$ cat src/rtl/mmu_mem_burst_master_if.sv
// Signal bundle between the MMU line request/response path, the burst master
// and the external memory controller.
interface mmu_mem_burst_master_if #(
    parameter int PADDR_WIDTH = 40,
    parameter int MASK_WIDTH  = 64
);
    logic                   i_mmu_req_vld;
    logic                   o_mmu_req_rdy;
    logic                   i_mmu_req_wr;
    logic [PADDR_WIDTH-1:0] i_mmu_req_paddr;
    logic [MASK_WIDTH-1:0]  i_mmu_req_mask;
    logic [511:0]           i_mmu_req_wdat;

    logic                   o_mmu_rsp_vld;
    logic                   i_mmu_rsp_rdy;
    logic                   o_mmu_rsp_wr;
    logic                   o_mmu_rsp_err;
    logic [511:0]           o_mmu_rsp_rdat;

    logic                   o_mem_ext_rden;
    logic                   o_mem_ext_wren;
    logic [MASK_WIDTH-1:0]  o_mem_ext_mask;
    logic [2:0]             o_mem_ext_burst;
    logic [PADDR_WIDTH-1:0] o_mem_ext_paddr;
    logic [127:0]           o_mem_ext_wdat;
    logic                   o_mem_ext_burst_start;
    logic                   o_mem_ext_burst_end;
    logic                   o_mem_ext_burst_vld;

    logic                   i_ext_mmu_rd_ack;
    logic                   i_ext_mmu_wr_ack;
    logic [127:0]           i_ext_mmu_rdat;
    logic                   i_ext_mmu_rdy;

    modport master (
        input  i_mmu_req_vld, i_mmu_req_wr, i_mmu_req_paddr, i_mmu_req_mask, i_mmu_req_wdat,
        input  i_mmu_rsp_rdy,
        input  i_ext_mmu_rd_ack, i_ext_mmu_wr_ack, i_ext_mmu_rdat, i_ext_mmu_rdy,
        output o_mmu_req_rdy,
        output o_mmu_rsp_vld, o_mmu_rsp_wr, o_mmu_rsp_err, o_mmu_rsp_rdat,
        output o_mem_ext_rden, o_mem_ext_wren, o_mem_ext_mask, o_mem_ext_burst,
        output o_mem_ext_paddr, o_mem_ext_wdat,
        output o_mem_ext_burst_start, o_mem_ext_burst_end, o_mem_ext_burst_vld
    );

    modport slave (
        output i_mmu_req_vld, i_mmu_req_wr, i_mmu_req_paddr, i_mmu_req_mask, i_mmu_req_wdat,
        output i_mmu_rsp_rdy,
        output i_ext_mmu_rd_ack, i_ext_mmu_wr_ack, i_ext_mmu_rdat, i_ext_mmu_rdy,
        input  o_mmu_req_rdy,
        input  o_mmu_rsp_vld, o_mmu_rsp_wr, o_mmu_rsp_err, o_mmu_rsp_rdat,
        input  o_mem_ext_rden, o_mem_ext_wren, o_mem_ext_mask, o_mem_ext_burst,
        input  o_mem_ext_paddr, o_mem_ext_wdat,
        input  o_mem_ext_burst_start, o_mem_ext_burst_end, o_mem_ext_burst_vld
    );
endinterface

$ cat src/rtl/mmu_mem_burst_master.sv
// MMU-side initiator: turns one 512-bit line request into a 4 x 128-bit memory
// burst, waits for the matching ack (or times out) and returns one response.
module mmu_mem_burst_master #(
    parameter int PADDR_WIDTH = 40,
    parameter int MASK_WIDTH  = 64,
    parameter int ACK_TIMEOUT = 64
) (
    input  logic                  clk,
    input  logic                  rst_n,
    mmu_mem_burst_master_if.master bus
);
    localparam int            TW      = $clog2(ACK_TIMEOUT);
    localparam logic [TW-1:0] TO_LAST = TW'(ACK_TIMEOUT - 1);

    typedef enum logic [1:0] {IDLE, BURST, WAIT_ACK, RESP} state_t;

    state_t                 state_reg, state_next;
    logic                   wr_reg;
    logic [PADDR_WIDTH-1:0] paddr_reg;
    logic [MASK_WIDTH-1:0]  mask_reg;
    logic [511:0]           wdat_reg;
    logic [1:0]             beat_reg;
    logic [TW-1:0]          tmo_reg;
    logic [127:0]           rdat_sh_reg [3];
    logic                   rsp_vld_reg, rsp_wr_reg, rsp_err_reg;
    logic [511:0]           rsp_rdat_reg;

    logic                   accept, ack_ok, tmo_hit;
    logic                   req_rdy, in_burst, addr_hold;
    logic [127:0]           wbeat [4];

    for (genvar gi = 0; gi < 4; gi++) begin : g_wbeat
        assign wbeat[gi] = wdat_reg[gi*128 +: 128];
    end

    always_ff @(posedge clk or negedge rst_n) begin
        if (!rst_n) state_reg <= IDLE;
        else        state_reg <= state_next;
    end

    always_comb begin
        state_next = state_reg;
        accept     = 1'b0;
        ack_ok     = 1'b0;
        tmo_hit    = 1'b0;
        req_rdy    = 1'b0;
        in_burst   = 1'b0;
        addr_hold  = 1'b0;
        case (state_reg)
            IDLE: begin
                req_rdy = bus.i_ext_mmu_rdy;
                if (bus.i_mmu_req_vld && bus.i_ext_mmu_rdy) begin
                    accept     = 1'b1;
                    state_next = BURST;
                end
            end
            BURST: begin
                in_burst  = 1'b1;
                addr_hold = 1'b1;
                if (beat_reg == 2'd3) state_next = WAIT_ACK;
            end
            WAIT_ACK: begin
                addr_hold = 1'b1;
                // Only the ack type matching the pending op counts.
                ack_ok    = wr_reg ? bus.i_ext_mmu_wr_ack : bus.i_ext_mmu_rd_ack;
                tmo_hit   = (tmo_reg == TO_LAST);
                if (ack_ok || tmo_hit) state_next = RESP;
            end
            RESP: begin
                if (bus.i_mmu_rsp_rdy) state_next = IDLE;
            end
            default: state_next = IDLE;
        endcase
    end

    always_ff @(posedge clk or negedge rst_n) begin
        if (!rst_n) begin
            wr_reg         <= 1'b0;
            paddr_reg      <= '0;
            mask_reg       <= '0;
            wdat_reg       <= '0;
            beat_reg       <= 2'd0;
            tmo_reg        <= '0;
            rdat_sh_reg[0] <= '0;
            rdat_sh_reg[1] <= '0;
            rdat_sh_reg[2] <= '0;
            rsp_vld_reg    <= 1'b0;
            rsp_wr_reg     <= 1'b0;
            rsp_err_reg    <= 1'b0;
            rsp_rdat_reg   <= '0;
        end else begin
            // Free-running history so beats arriving before WAIT_ACK are kept.
            rdat_sh_reg[0] <= rdat_sh_reg[1];
            rdat_sh_reg[1] <= rdat_sh_reg[2];
            rdat_sh_reg[2] <= bus.i_ext_mmu_rdat;
            if (accept) begin
                wr_reg    <= bus.i_mmu_req_wr;
                paddr_reg <= bus.i_mmu_req_paddr;
                mask_reg  <= bus.i_mmu_req_mask;
                wdat_reg  <= bus.i_mmu_req_wdat;
                beat_reg  <= 2'd0;
            end
            if (state_reg == BURST) begin
                beat_reg <= beat_reg + 2'd1;
                if (beat_reg == 2'd3) tmo_reg <= '0;
            end
            if (state_reg == WAIT_ACK) begin
                tmo_reg <= tmo_reg + 1'b1;
                if (ack_ok || tmo_hit) begin
                    rsp_vld_reg  <= 1'b1;
                    rsp_wr_reg   <= wr_reg;
                    rsp_err_reg  <= ~ack_ok;
                    rsp_rdat_reg <= (ack_ok && !wr_reg)
                                  ? {bus.i_ext_mmu_rdat, rdat_sh_reg[2], rdat_sh_reg[1], rdat_sh_reg[0]}
                                  : '0;
                end
            end
            if (state_reg == RESP && bus.i_mmu_rsp_rdy) rsp_vld_reg <= 1'b0;
        end
    end

    assign bus.o_mmu_req_rdy         = req_rdy;
    assign bus.o_mmu_rsp_vld         = rsp_vld_reg;
    assign bus.o_mmu_rsp_wr          = rsp_wr_reg;
    assign bus.o_mmu_rsp_err         = rsp_err_reg;
    assign bus.o_mmu_rsp_rdat        = rsp_rdat_reg;
    assign bus.o_mem_ext_burst_vld   = in_burst;
    assign bus.o_mem_ext_burst_start = in_burst && (beat_reg == 2'd0);
    assign bus.o_mem_ext_burst_end   = in_burst && (beat_reg == 2'd3);
    assign bus.o_mem_ext_wren        = in_burst && wr_reg && (beat_reg == 2'd0);
    assign bus.o_mem_ext_rden        = in_burst && !wr_reg && (beat_reg == 2'd0);
    assign bus.o_mem_ext_burst       = in_burst ? 3'b011 : 3'b000;
    assign bus.o_mem_ext_wdat        = (in_burst && wr_reg) ? wbeat[beat_reg] : '0;
    assign bus.o_mem_ext_paddr       = addr_hold ? paddr_reg : '0;
    assign bus.o_mem_ext_mask        = addr_hold ? mask_reg : '0;
endmodule

$ cat src/flat_wrapper.sv
// flat-port wrapper written by rule: the top's interface ports become plain ports
module mmu_mem_burst_master_flat 
#(
    parameter int PADDR_WIDTH = 40,
    parameter int MASK_WIDTH  = 64,
    parameter int ACK_TIMEOUT = 64
)
  (clk, rst_n, bus_i_mmu_req_vld, bus_i_mmu_req_wr, bus_i_mmu_req_paddr, bus_i_mmu_req_mask, bus_i_mmu_req_wdat, bus_i_mmu_rsp_rdy, bus_i_ext_mmu_rd_ack, bus_i_ext_mmu_wr_ack, bus_i_ext_mmu_rdat, bus_i_ext_mmu_rdy, bus_o_mmu_req_rdy, bus_o_mmu_rsp_vld, bus_o_mmu_rsp_wr, bus_o_mmu_rsp_err, bus_o_mmu_rsp_rdat, bus_o_mem_ext_rden, bus_o_mem_ext_wren, bus_o_mem_ext_mask, bus_o_mem_ext_burst, bus_o_mem_ext_paddr, bus_o_mem_ext_wdat, bus_o_mem_ext_burst_start, bus_o_mem_ext_burst_end, bus_o_mem_ext_burst_vld);
  mmu_mem_burst_master_if #(.PADDR_WIDTH(PADDR_WIDTH), .MASK_WIDTH(MASK_WIDTH)) bus_i ();
  input  logic clk;
  input  logic rst_n;
  input wire logic [$bits(bus_i.i_mmu_req_vld)-1:0] bus_i_mmu_req_vld;
  input wire logic [$bits(bus_i.i_mmu_req_wr)-1:0] bus_i_mmu_req_wr;
  input wire logic [$bits(bus_i.i_mmu_req_paddr)-1:0] bus_i_mmu_req_paddr;
  input wire logic [$bits(bus_i.i_mmu_req_mask)-1:0] bus_i_mmu_req_mask;
  input wire logic [$bits(bus_i.i_mmu_req_wdat)-1:0] bus_i_mmu_req_wdat;
  input wire logic [$bits(bus_i.i_mmu_rsp_rdy)-1:0] bus_i_mmu_rsp_rdy;
  input wire logic [$bits(bus_i.i_ext_mmu_rd_ack)-1:0] bus_i_ext_mmu_rd_ack;
  input wire logic [$bits(bus_i.i_ext_mmu_wr_ack)-1:0] bus_i_ext_mmu_wr_ack;
  input wire logic [$bits(bus_i.i_ext_mmu_rdat)-1:0] bus_i_ext_mmu_rdat;
  input wire logic [$bits(bus_i.i_ext_mmu_rdy)-1:0] bus_i_ext_mmu_rdy;
  output wire logic [$bits(bus_i.o_mmu_req_rdy)-1:0] bus_o_mmu_req_rdy;
  output wire logic [$bits(bus_i.o_mmu_rsp_vld)-1:0] bus_o_mmu_rsp_vld;
  output wire logic [$bits(bus_i.o_mmu_rsp_wr)-1:0] bus_o_mmu_rsp_wr;
  output wire logic [$bits(bus_i.o_mmu_rsp_err)-1:0] bus_o_mmu_rsp_err;
  output wire logic [$bits(bus_i.o_mmu_rsp_rdat)-1:0] bus_o_mmu_rsp_rdat;
  output wire logic [$bits(bus_i.o_mem_ext_rden)-1:0] bus_o_mem_ext_rden;
  output wire logic [$bits(bus_i.o_mem_ext_wren)-1:0] bus_o_mem_ext_wren;
  output wire logic [$bits(bus_i.o_mem_ext_mask)-1:0] bus_o_mem_ext_mask;
  output wire logic [$bits(bus_i.o_mem_ext_burst)-1:0] bus_o_mem_ext_burst;
  output wire logic [$bits(bus_i.o_mem_ext_paddr)-1:0] bus_o_mem_ext_paddr;
  output wire logic [$bits(bus_i.o_mem_ext_wdat)-1:0] bus_o_mem_ext_wdat;
  output wire logic [$bits(bus_i.o_mem_ext_burst_start)-1:0] bus_o_mem_ext_burst_start;
  output wire logic [$bits(bus_i.o_mem_ext_burst_end)-1:0] bus_o_mem_ext_burst_end;
  output wire logic [$bits(bus_i.o_mem_ext_burst_vld)-1:0] bus_o_mem_ext_burst_vld;
  assign bus_i.i_mmu_req_vld = bus_i_mmu_req_vld;
  assign bus_i.i_mmu_req_wr = bus_i_mmu_req_wr;
  assign bus_i.i_mmu_req_paddr = bus_i_mmu_req_paddr;
  assign bus_i.i_mmu_req_mask = bus_i_mmu_req_mask;
  assign bus_i.i_mmu_req_wdat = bus_i_mmu_req_wdat;
  assign bus_i.i_mmu_rsp_rdy = bus_i_mmu_rsp_rdy;
  assign bus_i.i_ext_mmu_rd_ack = bus_i_ext_mmu_rd_ack;
  assign bus_i.i_ext_mmu_wr_ack = bus_i_ext_mmu_wr_ack;
  assign bus_i.i_ext_mmu_rdat = bus_i_ext_mmu_rdat;
  assign bus_i.i_ext_mmu_rdy = bus_i_ext_mmu_rdy;
  assign bus_o_mmu_req_rdy = bus_i.o_mmu_req_rdy;
  assign bus_o_mmu_rsp_vld = bus_i.o_mmu_rsp_vld;
  assign bus_o_mmu_rsp_wr = bus_i.o_mmu_rsp_wr;
  assign bus_o_mmu_rsp_err = bus_i.o_mmu_rsp_err;
  assign bus_o_mmu_rsp_rdat = bus_i.o_mmu_rsp_rdat;
  assign bus_o_mem_ext_rden = bus_i.o_mem_ext_rden;
  assign bus_o_mem_ext_wren = bus_i.o_mem_ext_wren;
  assign bus_o_mem_ext_mask = bus_i.o_mem_ext_mask;
  assign bus_o_mem_ext_burst = bus_i.o_mem_ext_burst;
  assign bus_o_mem_ext_paddr = bus_i.o_mem_ext_paddr;
  assign bus_o_mem_ext_wdat = bus_i.o_mem_ext_wdat;
  assign bus_o_mem_ext_burst_start = bus_i.o_mem_ext_burst_start;
  assign bus_o_mem_ext_burst_end = bus_i.o_mem_ext_burst_end;
  assign bus_o_mem_ext_burst_vld = bus_i.o_mem_ext_burst_vld;
  mmu_mem_burst_master #(.PADDR_WIDTH(PADDR_WIDTH), .MASK_WIDTH(MASK_WIDTH), .ACK_TIMEOUT(ACK_TIMEOUT)) u_core (.clk(clk), .rst_n(rst_n), .bus(bus_i));
endmodule
$ cat config.mk
export PLATFORM = asap7
export DESIGN_NAME = mmu_mem_burst_master_flat
export DESIGN_NICKNAME = d
export VERILOG_FILES = /design/src/rtl/mmu_mem_burst_master_if.sv /design/src/rtl/mmu_mem_burst_master.sv /design/src/flat_wrapper.sv
export SDC_FILE = /design/constraint.sdc
export NUM_CORES = 2
export LEC_CHECK = 0
export BUFFER_PORTS_ARGS = -buffer_cell BUFx4_ASAP7_75t_R
export CAP_MARGIN = 20
export CORE_AREA = 1 1 50.7 50.9
export CORNER = WC
export DETAILED_ROUTE_END_ITERATION = 8
export DIE_AREA = 0 0 51.7 51.9
export PLACE_DENSITY_LB_ADDON = 0.05
export RECOVER_POWER = 100
export SETUP_SLACK_MARGIN = 2.0
export SLEW_MARGIN = 5
export SYNTH_ARGS = -nofsm -noshare
export SYNTH_HDL_FRONTEND = slang
export SYNTH_SLANG_ARGS = --single-unit
export TNS_END_PERCENT = 1
$ cat constraint.sdc
# times in ps, capacitances in fF
create_clock -name clk -period 805 [get_ports clk]
set_input_delay 120.75 -clock clk [delete_from_list [all_inputs] [get_ports clk]]
set_output_delay 120.75 -clock clk [all_outputs]
set_load 1 [all_outputs]
==> results.ini <==
[floorplanning]
io_pins=1508
num_rows=184
die-area_um2=2680
die_h_um=51.9
fp.dieW_um=51.7
start_util_pct=38.5
core_area_um2=2470

[global_route]
grt_util_all_layers_pct=13.2
grt_first_pass_wirelength_um=42300
grt_pass1_vias=59780
gr-total-overflow=0
grt_max_degree=109

[synth]
ys_async_sr_fraction_pct=100
synth_top_area_share_pct=61.0
synth_common_cells=DFFASRHQNx1, INVx1, AO21x1
ys_seq_area_share_pct=61.0
synthAdderAreaFrac_pct=0
yosysWarnings=1
ys_ff_latch=1526
yosysTopAreaCell=DFFASRHQNx1
synth_comb_area_leader=compound AO/OA/AOI/OAI gates
synth_compound_area_share_pct=16.0
synthSimpleGateAreaFrac_pct=14.1
synth_xor_area_share_pct=0.0169
avgSynthCellArea_um2=0.157
synthCells=6047
ys_types=26
post-synth-top-count-cell=DFFASRHQNx1
synth_area_um2=948
yosys-top-cells-area=DFFASRHQNx1, AO21x1, INVx1, NOR2x1, AND3x1
synth_ff_type=DFFASRHQNx1

[clocking]
numCtsBuffers=88
cts_root_buf=BUFx16f
clk_pin_slew_worst_paths_ps=26
clock_sinks=1526
max-clock-path-buffers=3
clkLatencyLatePin_ps=143
htreeDepth=3
cts_tree=built

[finish]
diodes=0
nFillCells=12887
nNetsFinal=9912
area_delta_synth_final_pct=29.3
stdcell_count=9694
stdcell_area_um2=1230
layout-drive-gt1-share_pct=33.0

[worst_setup_path]
crit_path_top_delay_cell=DFFASRHQNx1
worstPathRequired_ps=684
crit_fanout=51
worstSetupPathType=flip-flop to output port
start_kind=flip-flop
crit_arrival_ps=663
rr_startpoint=u_core.state_reg[1]$_DFFE_PN0P_
max_stage_delay_ps=106
crit_path_end_kind=output port
cp_num_buf_inv=5
cpLargestDelayFamily=buffers and inverters
crit_start=u_core.beat_reg[1]$_DFFE_PN0P_
path_cells=BUFx6f -> BUFx6f -> BUFx24 -> BUFx24 -> OA211x2 -> OA21x2 -> BUFx4

[detailed_routing]
drt-m2-wl_um=10800
antenna_left=0
wl_m3_um=13300
avgViaCountPerCell=7.10
drt_first_pass_iters=5
drt_iter0_markers=2206
wl_m4_um=4760
post_drt_wl_per_cell_um=3.17
wl_um=30700
route.detailed.drc=0
num_vias=68846

[pwr]
p_leak_nw=12800
total_power_w=0.00787
peakVddDrop_uv=2450
power.density_nw_per_um2=6410

[sta]
fin_crit_ps=784
fin_crit_sh_pct=97.4
slew_headroom_pct=-88.4
finalSetupTns_ps=0
fin_skew_ps=17.8
setup_ws_ps=20.8
tightestPinTransition_ps=603
rsz0062_at_grt=false
max_freq_mhz=1280
hold_viol=0
finalSetupViolCount=0
slew_violations=1729

[status]
violations=slew limit
outcome=complete, but fails checks

[place]
gp_congestion=0.607
post-place-ws_ps=154
placed_cells=9248
port_buffers=1506
dp_hpwl_um=22900
placed_cell_area_um2=1160

[flow_run]
drv_cap=0

[min_path]
hp-class=primary input to flip-flop
hold_start=bus_i_mmu_req_wdat[172]

[final cells by class]
| class | count | area [um2] | area share, % |
|---|---|---|---|
| Sequential cell | 1526 | 578 | 47.2 |
| Multi-Input combinational cell | 3054 | 285 | 23.3 |
| Timing Repair Buffer | 1921 | 187 | 15.3 |
| Tie cell | 1527 | 66.8 | 5.45 |
| Clock buffer | 138 | 45.8 | 3.74 |
| Inverter | 1042 | 45.7 | 3.72 |
| Tap cell | 461 | 13.4 | 1.10 |
| Clock inverter | 25 | 3.75 | 0.305 |
[routing by layer]
metal	GRT usage, %	up-vias	share of wire (%)
M7	0	-	0
M2	29.2	39250	35
M6	0	0	0.0065
M4	8.51	1066	16
M5	4.69	6	5.9
M3	23.8	4753	43
M1	-	23771	-
[cell families after synthesis]
kind of cell	count (synthesis)
AOI/OAI and AO/OA	1530
xor gates and xnor gates	1
buffers and inverters	1465
DFF	1526
other	2
and+or+nand+nor	1523
[final timing paths]
check | cells past startpoint | slack, ps | end
hold / removal | 2 | 19 | u_core.wdat_reg[172]$_DFFE_PN0P_
setup / recovery | 7 | 21 | bus_o_mem_ext_wdat[54]
hold reg to reg | 1 | 57 | u_core.rdat_sh_reg[233]$_DFF_PN0_
setup reg to reg | 6 | 32 | u_core.wdat_reg[458]$_DFFE_PN0P_
max in group asynchronous | 4 | 108 | u_core.bus.o_mmu_rsp_rdat[505]$_DFFE_PN0P_
min in group asynchronous | 2 | 104 | u_core.bus.o_mmu_rsp_rdat[89]$_DFFE_PN0P_
[power by group]
part           total [W]  switching (W)  leakage (nW)  internal, W
Clock            0.00166       0.000647          1060      0.00101
Combinational    0.00327        0.00155          8190      0.00171
Sequential       0.00294       0.000360          3530      0.00258
Total            0.00787        0.00256         12800      0.00530
[cells in the final DEF, fill, tap and decap left out, types with 2 or more instances in the layout]
cell / count
INVx4: 6
AO21x1: 708
NOR2x1: 463
OR2x2: 4
BUFx5: 10
BUFx4: 1505
TIEHIx1: 1526
AO21x2: 300
BUFx2: 388
OR3x1: 129
BUFx8: 16
DFFASRHQNx1: 1526
OA21x2: 132
INVx1: 1040
OA211x2: 256
CKINVDCx12: 2
AOI21x1: 2
BUFx3: 8
BUFx10: 19
BUFx6f: 18
INVx3: 10
AND2x2: 263
OR4x1: 4
NAND2x1: 262
BUFx16f: 9
BUFx24: 85
AND3x1: 394
INVx5: 4
OAI21x1: 130
[metrics by stage]
| stage | hold slack [ps] | utilization [%] |
|---|---|---|
| 3_3_place_gp | 70.5 | 46.9 |
| 3_5_place_dp | 70.7 | 47.0 |
| 2_1_floorplan | 69.9 | - |
| 4_1_cts | 0.0162 | 49.8 |
| 6_report | 18.8 | 49.8 |
| 5_1_grt | 5.54 | 49.8 |
[repair_timing]
action	CTS	global route
hold endpoints to repair	227	0
gates resized for setup	1	5
setup buffers	2	3
hold buffers	273	0
setup endpoints to repair	109	105
No activity file was read; power rests on OpenSTA's default activity.
